## src/rtl/song_sequencer.sv

```systemverilog
// Autoplay note sequencer: walks a song from an internal 8-song ROM and emits
// note codes with a note-on qualifier, per-note durations, articulation gaps and optional looping.
module song_sequencer #(
  parameter int unsigned UNIT_TICKS = 12_500_000,
  parameter int unsigned GAP_TICKS  = 1_250_000
) (
  input  logic       clk,
  input  logic       rst,
  input  logic       start,
  input  logic [2:0] song_select,
  input  logic       loop,
  input  logic       pause,
  output logic [3:0] note,
  output logic       note_on,
  output logic       busy,
  output logic       song_done,
  output logic [5:0] note_idx
);

  typedef enum logic [2:0] {IDLE, LOAD, PLAY, GAP, DONE} state_t;

  localparam int TW = ($clog2(UNIT_TICKS) > 28) ? $clog2(UNIT_TICKS) : 28;
  localparam logic [TW-1:0] PLAY_LAST = TW'(UNIT_TICKS - GAP_TICKS - 1);
  localparam logic [TW-1:0] UNIT_LAST = TW'(UNIT_TICKS - 1);

  state_t        state, state_d;
  logic [2:0]    sel_q, sel_d;
  logic [5:0]    idx_d;
  logic [TW-1:0] tick, tick_d;
  logic [3:0]    units, units_d;
  logic [7:0]    rom_q;
  logic [3:0]    note_d;
  logic          note_on_d;

  // Song table: {note, dur}; dur = 0 marks end of song.
  function automatic logic [7:0] rom_lookup(input logic [2:0] sel, input logic [5:0] a);
    logic [7:0] d;
    d = 8'h00;
    case (sel)
      3'd0: case (a)
        6'd0: d = 8'h12;  6'd1: d = 8'h01;  6'd2: d = 8'h31;
        default: d = 8'h00;
      endcase
      3'd1: case (a)
        6'd0: d = 8'h51;  6'd1: d = 8'h62;
        default: d = 8'h00;
      endcase
      3'd2: case (a)
        6'd0: d = 8'h14;  6'd1: d = 8'h34;  6'd2: d = 8'h54;  6'd3: d = 8'h18;
        default: d = 8'h00;
      endcase
      3'd3: case (a)
        6'd0: d = 8'h11;  6'd1: d = 8'h21;  6'd2: d = 8'h31;  6'd3: d = 8'h41;
        6'd4: d = 8'h51;  6'd5: d = 8'h61;  6'd6: d = 8'h71;  6'd7: d = 8'h84;
        default: d = 8'h00;
      endcase
      3'd4: case (a)
        6'd0: d = 8'h32;  6'd1: d = 8'h32;  6'd2: d = 8'h02;  6'd3: d = 8'h52;
        6'd4: d = 8'h34;
        default: d = 8'h00;
      endcase
      3'd5: case (a)
        6'd0: d = 8'h88;  6'd1: d = 8'h01;  6'd2: d = 8'h98;
        default: d = 8'h00;
      endcase
      3'd6: case (a)
        6'd0: d = 8'hA1;  6'd1: d = 8'hB1;  6'd2: d = 8'hC1;  6'd3: d = 8'hD2;
        6'd4: d = 8'h02;  6'd5: d = 8'hD2;  6'd6: d = 8'hC1;  6'd7: d = 8'hB1;
        6'd8: d = 8'hA4;
        default: d = 8'h00;
      endcase
      default: d = 8'h00;
    endcase
    return d;
  endfunction

  // NOTE: every signal gets a default before the case so no path leaves it unassigned (no latches).
  always_comb begin
    state_d   = state;
    sel_d     = sel_q;
    idx_d     = note_idx;
    tick_d    = tick;
    units_d   = units;
    note_d    = note;
    note_on_d = 1'b0;
    case (state)
      IDLE: begin
        note_d  = '0;
        idx_d   = '0;
        tick_d  = '0;
        units_d = '0;
        if (start) begin
          sel_d   = song_select;
          state_d = LOAD;
        end
      end
      LOAD: begin
        if (rom_q[3:0] != 4'd0) begin
          note_d    = rom_q[7:4];
          note_on_d = (rom_q[7:4] != 4'd0);
          tick_d    = '0;
          units_d   = rom_q[3:0];
          state_d   = PLAY;
        end else if (note_idx == 6'd0 || !loop) begin
          note_d  = '0;
          state_d = DONE;
        end else begin
          idx_d = '0;
        end
      end
      PLAY: begin
        if (!pause) begin
          if (units == 4'd1 && tick == PLAY_LAST) begin
            tick_d  = tick + 1'b1;
            state_d = GAP;
          end else begin
            note_on_d = (note != 4'd0);
            if (tick == UNIT_LAST) begin
              tick_d  = '0;
              units_d = units - 4'd1;
            end else begin
              tick_d = tick + 1'b1;
            end
          end
        end
      end
      GAP: begin
        if (!pause) begin
          if (tick != UNIT_LAST) begin
            tick_d = tick + 1'b1;
          end else if (note_idx != 6'd63) begin
            idx_d   = note_idx + 6'd1;
            state_d = LOAD;
          end else if (loop) begin
            // Past the last ROM slot counts as an implicit end-of-song marker.
            idx_d   = '0;
            state_d = LOAD;
          end else begin
            note_d  = '0;
            state_d = DONE;
          end
        end
      end
      DONE:    note_d = '0;
      default: state_d = IDLE;
    endcase
    // Abort wins over pause and end-of-song handling.
    if (state != IDLE && !start) begin
      state_d   = IDLE;
      note_d    = '0;
      note_on_d = 1'b0;
      idx_d     = '0;
      tick_d    = '0;
      units_d   = '0;
    end
  end

  // NOTE: sequential state uses non-blocking assignments so all flops update from pre-edge values.
  always_ff @(posedge clk or negedge rst) begin
    if (!rst) begin
      state     <= IDLE;
      sel_q     <= '0;
      note_idx  <= '0;
      tick      <= '0;
      units     <= '0;
      rom_q     <= '0;
      note      <= '0;
      note_on   <= 1'b0;
      busy      <= 1'b0;
      song_done <= 1'b0;
    end else begin
      state     <= state_d;
      sel_q     <= sel_d;
      note_idx  <= idx_d;
      tick      <= tick_d;
      units     <= units_d;
      rom_q     <= rom_lookup(sel_d, idx_d);
      note      <= note_d;
      note_on   <= note_on_d;
      busy      <= (state_d != IDLE);
      song_done <= (state_d == DONE) && (state != DONE);
    end
  end

endmodule

```

## config.mk

```make
export PLATFORM = asap7
export DESIGN_NAME = song_sequencer
export DESIGN_NICKNAME = d
export VERILOG_FILES = /design/src/rtl/song_sequencer.sv
export SDC_FILE = /design/constraint.sdc
export NUM_CORES = 1
export LEC_CHECK = 0
export BUFFER_PORTS_ARGS = -buffer_cell BUFx3_ASAP7_75t_R
export CORE_AREA = 1 1 13.9 10.2
export CORNER = TC
export CTS_BUF_LIST = BUFx2_ASAP7_75t_R
export CTS_CLUSTER_DIAMETER = 8
export DETAILED_ROUTE_END_ITERATION = 8
export DIE_AREA = 0 0 14.9 11.2
export GPL_TIMING_DRIVEN = 0
export PLACE_DENSITY = 0.67
export SKIP_LAST_GASP = 1
export SLEW_MARGIN = 10
export SYNTH_ARGS = -nofsm -noshare
export SYNTH_HDL_FRONTEND = slang
export SYNTH_SLANG_ARGS = --single-unit
```

## constraint.sdc

```tcl
# times in ps, capacitances in fF
create_clock -name clk -period 530 [get_ports clk]
set_clock_uncertainty 15 [all_clocks]
set_input_delay 26.5 -clock clk [delete_from_list [all_inputs] [get_ports clk]]
set_output_delay 26.5 -clock clk [all_outputs]
set_load 1 [all_outputs]
```

==> metrics.txt, run 1 <==
status=finished clean; row cnt=33; Reg2Reg Depth=9; DIE HEIGHT=approximately 11 um; area leader, netlist=DFFASRHQNx1; port buffer count=19; Die X=14.9 um; RSZ-0062 raised after global routing=false; register area share after synthesis=between 30 and 40%; Worst Max-Slew Pin Slew=roughly 130 ps; worst-skew pair later-pin latency=65 ps; CTS Hold Buffers Added=8; CTS Buf Count=9; CP required=562 ps; vias per inst=7.41; cells after synthesis=between 400 and 500; number of antenna diodes=0; design area=approximately 64 sq um; total power=between 500 and 600 uW; post-synth cell types=35; setup repair bufs after CTS=0; CTS tree=built; Critical Setup Path Class=reg2reg; starting density of the core=around half; clk buf depth=2; Worst VDD drop=just under 2 mV; Final Hold Slack=4.93 ps; worst slack, placed=around 52 ps; DP Cell Count=559; Yosys Warn Count=1; Hold Crit Class=in2async; CTS clk-pin slew, worst paths=33 ps; MaxCap Viol Count=0; minimum clock period=484 ps; Total Routing Usage GR=8.65%; top cells by area, synth=DFFASRHQNx1 40%, AND3x1 7.1%, NAND2x1 4.5%; GR Overflow Total=0; setup TNS=0 ps; top_reg_cell synth=DFFASRHQNx1; GPL Wtd Cong=0.550; most frequent cells in the layout=59 x DFFASRHQNx1, 59 x TIEHIx1, 46 x AND3x1, 36 x BUFx2, 33 x INVx1; H-tree Lvls=3; area grow syn2layout=14.1%; Reg2Reg Setup Slack=46 ps; number of global-route vias before repair=3765; CTS root buf=BUFx2; Leak=47.2 nW; hpwl dp=~860 um; final hold vios=0; Max Freq=2.07 GHz; first-pass GRT wire length=1870 um; Iteration-0 DRC Markers=141; full die area=167 sq um; Remaining DRCs=0; Final Util=56.3%; Mapped Area=56.5 sq um; worst flop-to-flop path startpoint=tick[3]$_DFFE_PN0P_; Slew HR=59.2%; DR vias=4321; final setup fails=0; CTS sink count=roughly 60; final WL=1160 um; DRT antenna net count=0; CORE AREA=115 sq um; asr flop ratio synth=100%; share of layout cells above drive strength 1=between 20% and 30%; Final Instance Count excl. Fillers=583; Power Density=7940 nW/um^2; largest net degree at the start of global routing=60; Startpoint Class=register; CP Data Arrival Time=approximately 520 ps; r2r endpoint=tick[27]$_DFFE_PN0P_; final worst setup slack=46.0 ps; Synth Register Bits=slightly below 60; Max Slew Vio Count=0; Ports=21; CP endpoint kind=register; post-DR wirelength/cell=around 2 um; DP Area=roughly 63 sq um; crit share post-route=about nine tenths; Crit Path Max Fanout=5; area share of the largest cell type after synthesis=around two fifths; final net count=520; synthesized area per cell=0.136 sq um; drt first pass iters=4
state kept, by name, summed over array words and instances, names as in the netlist:
signal,cells
sel_q,3
song_done,1
units,4
note,4
state,3
note_on,1
note_idx,6
tick,28
busy,1
rom_q,8
routing by layer:
layer  routed length (um)  vias up  share of wire [%]  GRT usage, %
M6                      0        0                  0             0
M2                    518     2414                 45          22.9
M5                     19        0                1.6          1.68
M3                    516      254                 45          15.2
M7                      0        -                  0             0
M4                    103       24                8.9          2.62
M1                      -     1629                  -             -
critical path: stages (launching register included):
cell         delay (ps)
DFFASRHQNx1          78
OR4x1                50
OR3x1                37
OR2x2                30
OR5x1                62
OR3x1                47
OR3x1                48
OR4x1                45
XOR2x2               35
AND2x2               19
layout make-up:
cell class	count	area, sq um
Fill cell	628	50.1
Multi-Input combinational cell	300	30.9
Sequential cell	59	22.4
Tie cell	59	2.58
Timing Repair Buffer	27	2.35
Tap cell	66	1.92
Buffer	22	1.63
Inverter	34	1.50
Clock buffer	9	0.656
Clock inverter	7	0.525
worst max path at each step:
stage	start	endpoint
2_1_floorplan	tick[2]$_DFFE_PN0P_	tick[27]$_DFFE_PN0P_
3_3_place_gp	tick[2]$_DFFE_PN0P_	tick[27]$_DFFE_PN0P_
3_5_place_dp	tick[2]$_DFFE_PN0P_	tick[27]$_DFFE_PN0P_
4_1_cts	tick[6]$_DFFE_PN0P_	tick[27]$_DFFE_PN0P_
5_1_grt	tick[2]$_DFFE_PN0P_	tick[27]$_DFFE_PN0P_
6_report	tick[3]$_DFFE_PN0P_	tick[27]$_DFFE_PN0P_
Yosys cell counts (3+ instances only):
master and instances:
AND2x2 28, AND3x1 46, AND4x1 13, AND5x1 5
AO21x1 28, AO221x1 4, AO22x1 3, AO32x1 7
AOI211x1 3, AOI21x1 7, BUFx2 20, DFFASRHQNx1 59
INVx1 33, NAND2x1 29, NOR2x1 17, OA211x2 8
OA21x2 12, OA22x2 3, OAI21x1 8, OAI22x1 8
OR2x2 12, OR3x1 24, OR4x1 11, OR5x1 5
XNOR2x2 5, XOR2x2 6
power breakdown:
| group | leakage, nW | internal, mW | switching, mW |
|---|---|---|---|
| clock network | 1.18 | 0.0223 | 0.0523 |
| logic | 37.3 | 0.138 | 0.156 |
| registers | 8.76 | 0.125 | 0.0178 |
| total | 47.2 | 0.286 | 0.226 |
cells by family (layout without fill, tap and decap cells):
group / Yosys count / after routing / share of synthesized area [%]
buffers and inverters: 56 / 99 / 5.55
AO/OA/AOI/OAI: 95 / 95 / 19.7
other: 1 / 59 / 0.0775
AND/OR/NAND/NOR: 194 / 194 / 31.9
flip-flops: 59 / 59 / 39.6
XOR/XNOR: 11 / 11 / 3.12
Note: power is estimated with default switching activity, not from simulation.
==> run 2: changes to the inputs <==
--- a/config.mk
+++ b/config.mk
@@ -13,7 +13,7 @@
 export DETAILED_ROUTE_END_ITERATION = 8
 export DIE_AREA = 0 0 14.9 11.2
 export GPL_TIMING_DRIVEN = 0
-export PLACE_DENSITY = 0.67
+export PLACE_DENSITY = 0.69
 export SKIP_LAST_GASP = 1
 export SLEW_MARGIN = 10
 export SYNTH_ARGS = -nofsm -noshare
==> run 2 against run 1 <==
Effect of this change: fmax is 1.5% lower; clock-buffer cell count unchanged; total power shrank 1.6%; highest routed layer unchanged; sequential power barely moved; register-to-register slack worse by 7 ps; critical path depth stayed put; flip-flop and latch count unchanged; final cell count fell by 0.17%.
==> metrics.txt, run 2 (synthesized netlist as in run 1, its figures left out) <==
GR Overflow Total=0; final net count=520; GPL Wtd Cong=between 0.5 and 0.6; Hold Crit Class=in2async; Worst Max-Slew Pin Slew=approximately 120 ps; Power Density=7830 nW/um^2; CORE AREA=between 100 and 150 sq um; number of antenna diodes=0; Critical Path Source=tick[2]$_DFFE_PN0P_; clk buf depth=2; DRT antenna net count=0; final WL=1140 um; final hold vios=0; DIE HEIGHT=11.2 um; Slew HR=between 60% and 70%; Max Slew Vio Count=0; worst flop-to-flop path startpoint=tick[2]$_DFFE_PN0P_; MaxCap Viol Count=0; CP required=559 ps; post-DR wirelength/cell=1.95 um; Largest Register=tick; CTS clk-pin slew, worst paths=30 ps; area grow syn2layout=13.9%; H-tree Lvls=3; design area=approximately 64 sq um; CP Data Arrival Time=520 ps; GRT busiest layer=M2; number of global-route vias before repair=between 3000 and 4000; row cnt=33; port buffer count=19; CTS sink count=slightly below 60; Remaining DRCs=0; Startpoint Class=register; CTS tree=built; Largest register FFs=28; vias per inst=~7.4; setup TNS=0 ps; Die X=14.9 um; first-pass GRT wire length=1840 um; Final Util=56.2%; Total Routing Usage GR=about 8.4%; CTS root buf=BUFx2; M2 Use GR=22.2%; Top Registers=tick (28), rom_q (8), note_idx (6); Worst VDD drop=about 2 mV; share of layout cells above drive strength 1=27.9%; final setup fails=0; grt M4 use=2.36%; minimum clock period=491 ps; Final Hold Slack=9.01 ps; worst-skew pair later-pin latency=roughly 63 ps; RSZ-0062 raised after global routing=false; drt first pass iters=4; Critical Setup Path Class=reg2reg; DP Area=62.6 sq um; crit share post-route=92.7%; setup repair bufs after CTS=0; DR vias=4311; total power=just over 500 uW; Iteration-0 DRC Markers=120; starting density of the core=between 40 and 50%; full die area=167 sq um; Ports=21; status=finished clean; Leak=47.0 nW; largest net degree at the start of global routing=60; CTS Buf Count=9; CP endpoint kind=register; hpwl dp=850 um; Max Freq=2.03 GHz; most frequent cells in the layout=59 x DFFASRHQNx1, 59 x TIEHIx1, 46 x AND3x1, 36 x BUFx2, 33 x INVx1; Crit Path Max Fanout=5; GR Layer Usage M3=15.1%
run 2: cell count changes in the layout (fill, tap and decap cells not counted):
cell,previous run,this run
INVx4,2,1
INVx3,4,1
INVx2,2,5
run 2: metrics by stage:
step	setup WS, ps	cells
floorplan	75.5	474
finish	38.6	582
global placement	52.4	559
detailed placement	50.3	559
global route	30.8	582
CTS	40.4	582
run 2: layout make-up:
class / count / area [sq um]
fill: 645 / 50.2
inverter: 34 / 1.50
tap: 66 / 1.92
multi-input combinational: 300 / 30.9
clock buffer: 9 / 0.656
buffer: 22 / 1.63
timing repair buffer: 27 / 2.35
sequential: 59 / 22.4
tie: 59 / 2.58
clock inverter: 6 / 0.394
run 2: critical path, stage by stage, from the launching register on:
cell and delay, ps:
DFFASRHQNx1 82, OR4x1 51, OR3x1 37, OR2x2 30, OR5x1 63, OR3x1 47, OR3x1 48, OR4x1 44
XOR2x2 34, AND2x2 19
run 2: what timing repair did:
action | CTS | global route
hold endpoints to repair | 65 | 0
hold buffers | 8 | 0
setup endpoints to repair | 0 | 0
run 2: worst paths after layout:
| path | cells after the start | slack [ps] | to |
|---|---|---|---|
| setup / recovery | 9 | 39 | tick[27]$_DFFE_PN0P_ |
| max in group asynchronous | 5 | 440 | rom_q[3]$_DFF_PN0_ |
| setup reg to reg | 9 | 39 | tick[27]$_DFFE_PN0P_ |
| hold / removal | 5 | 9 | tick[2]$_DFFE_PN0P_ |
| min in group clk | 4 | 11 | note[1]$_DFFE_PN0P_ |
| hold reg to reg | 1 | 38 | note[0]$_DFFE_PN0P_ |
run 2: where the power goes:
| part | total, mW | internal, mW | switching (mW) |
|---|---|---|---|
| logic | 0.293 | 0.138 | 0.154 |
| clock network | 0.0685 | 0.0205 | 0.0480 |
| registers | 0.142 | 0.125 | 0.0175 |
run 2: routing by layer:
metal / part of all wire (%) / wire length, um
M2: 42 / 478
M3: 45 / 514
M4: 11 / 123
M5: 1.8 / 20
M6: 0 / 0
M7: 0 / 0
==> run 3: changes to the inputs <==
--- a/config.mk
+++ b/config.mk
@@ -6,14 +6,16 @@
 export NUM_CORES = 1
 export LEC_CHECK = 0
 export BUFFER_PORTS_ARGS = -buffer_cell BUFx3_ASAP7_75t_R
-export CORE_AREA = 1 1 13.9 10.2
+export CELL_PAD_IN_SITES_DETAIL_PLACEMENT = 2
+export CELL_PAD_IN_SITES_GLOBAL_PLACEMENT = 2
+export CORE_AREA = 1 1 14.8 10.9
 export CORNER = TC
 export CTS_BUF_LIST = BUFx2_ASAP7_75t_R
 export CTS_CLUSTER_DIAMETER = 8
 export DETAILED_ROUTE_END_ITERATION = 8
-export DIE_AREA = 0 0 14.9 11.2
+export DIE_AREA = 0 0 15.8 11.9
 export GPL_TIMING_DRIVEN = 0
-export PLACE_DENSITY = 0.69
+export PLACE_DENSITY = 0.84
 export SKIP_LAST_GASP = 1
 export SLEW_MARGIN = 10
 export SYNTH_ARGS = -nofsm -noshare
==> constraint.sdc (replaced) <==
# times in ps, capacitances in fF
create_clock -name clk -period 540 [get_ports clk]
set_clock_uncertainty 15 [all_clocks]
set_input_delay 27 -clock clk [delete_from_list [all_inputs] [get_ports clk]]
set_output_delay 27 -clock clk [all_outputs]
set_load 1 [all_outputs]
==> run 3 against run 2 <==
Effect of this change: flip-flop and latch count did not move; die area grew 13%; sequential share of layout area decreased by 0.14 points; utilization is 7.9 points lower; final cell count increased by 1.2%; fmax increased by 1.0%; clock power grew 5.0%; via count increased by 1.4%; setup slack improved by 15 ps; global-route usage increased by 0.40 points; hold slack lost 1.0 ps; critical endpoint unchanged; largest cell class unchanged; highest routed layer unchanged.
==> metrics.txt, run 3 (synthesized netlist as in run 1, its figures left out) <==
FILL cells=between 900 and 1000; most frequent cells in the layout=59 x DFFASRHQNx1, 59 x TIEHIx1, 46 x AND3x1, 37 x BUFx2, 33 x INVx1; crit-path max cell delay=82 ps; Worst Max-Slew Pin Slew=between 100 and 150 ps; Crit Path Max Fanout=5; CORE AREA=134 sq um; setup repair bufs after CTS=0; Power Density=roughly 8000 nW/um^2; Top delay family on crit path=simple AND/OR/NAND/NOR gates; Slew HR=68.5%; number of global-route vias before repair=about 4100; Max Slew Vio Count=0; CP endpoint kind=register; row cnt=36; first-pass GRT wire length=2090 um; status=finished clean; hpwl dp=1000 um; area grow syn2layout=14.4%; full die area=~190 sq um; Max Freq=2.06 GHz; WP buf/inv=0; setup TNS=0 ps; GPL Wtd Cong=0.560; critical path's slowest cell=DFFASRHQNx1; port buffer count=19; crit share post-route=90.1%; clk buf depth=2; Top Registers=tick (28), rom_q (8), note_idx (6); CTS sink count=59; Reg2Reg Setup Slack=between 50 and 60 ps; Iteration-0 DRC Markers=approximately 100; CTS Buf Count=9; Worst VDD drop=between 1.5 and 2 mV; drt first pass iters=2; CP Data Arrival Time=522 ps; minimum clock period=487 ps; worst slack, placed=57.2 ps; starting density of the core=42.2%; Total Routing Usage GR=8.84%; final setup fails=0; share of layout cells above drive strength 1=28.0%; final WL=1320 um; Hold Crit Class=in2reg; DIE HEIGHT=11.9 um; number of antenna diodes=0; Largest register FFs=28; DRT antenna net count=0; post-DR wirelength/cell=2.23 um; DR vias=4371; MaxCap Viol Count=0; vias per inst=7.42; CP required=approximately 580 ps; Critical Setup Path Class=reg2reg; final net count=520; worst-skew pair later-pin latency=65 ps; Startpoint Class=register; GR Overflow Total=0; CTS Hold Buffers Added=8; CTS root buf=BUFx2; Die X=15.8 um; Largest Register=tick; Most common cell on crit path=OR3x1; Leak=47.1 nW; H-tree Lvls=3; final worst setup slack=53.5 ps; Ports=21; Remaining DRCs=0; RSZ-0062 raised after global routing=false; CTS clk-pin slew, worst paths=33 ps; largest net degree at the start of global routing=60; CTS tree=built; CP cell instances=OR4x1 -> OR3x1 -> OR2x2 -> OR5x1 -> OR3x1 -> OR3x1 -> OR4x1 -> XOR2x2 -> AND2x2; final hold vios=0
-- run 3: changes by cell type in the layout (fill, tap and decap cells not counted), sizes merged --
cell and delta:
BUF +1
-- run 3: area by class of cell --
type	count	area [sq um]	share of cell area (%)
timing repair buffer	27	2.35	3.63
buffer	22	1.63	2.53
tie	59	2.58	4.00
tap	72	2.10	3.25
sequential	59	22.4	34.6
clock inverter	6	0.408	0.632
clock buffer	10	0.729	1.13
multi-input combinational	300	30.9	47.9
inverter	34	1.50	2.33
-- run 3: worst paths after layout --
kind                                              to                 from  cells past startpoint
worst max register to register  tick[27]$_DFFE_PN0P_  tick[2]$_DFFE_PN0P_                      9
worst min-delay path             note[3]$_DFFE_PN0P_                start                      4
min in group asynchronous       tick[25]$_DFFE_PN0P_                  rst                      5
worst max-delay path            tick[27]$_DFFE_PN0P_  tick[2]$_DFFE_PN0P_                      9
max in group asynchronous        note[1]$_DFFE_PN0P_                  rst                      5
worst min register to register   note[0]$_DFFE_PN0P_   rom_q[4]$_DFF_PN0_                      1
-- run 3: tightest hold or removal path, cell delays in order --
cell	delay, ps
BUFx2	15
BUFx2	29
OAI21x1	22
OAI22x1	12
-- run 3: through the flow --
stage	area (sq um)	cells	hold slack (ps)	power [mW]	utilization, %
6_report	64.6	589	7.96	0.504	48.3
4_1_cts	64.6	589	4.50	0.507	48.3
3_5_place_dp	62.8	565	42.0	0.433	46.9
3_3_place_gp	62.8	565	41.7	0.429	46.9
5_1_grt	64.6	589	4.60	0.528	48.3
2_1_floorplan	59.0	474	-9.16	0.386	-
-- run 3: layer usage --
layer  vias to the layer above  track usage (%)  routed length (um)
M1                        1629                -                   -
M2                        2525             23.2                 597
M3                         189             16.0                 599
M4                          28             2.33                  95
M5                           0             1.85                  24
M6                           0                0                   0
M7                           -                0                   0
-- run 3: report_power, final --
part	leakage, nW	internal (mW)	switching, mW	total, mW
sequential	8.76	0.123	0.0176	0.140
clock	1.09	0.0222	0.0497	0.0719
combinational	37.3	0.136	0.156	0.292
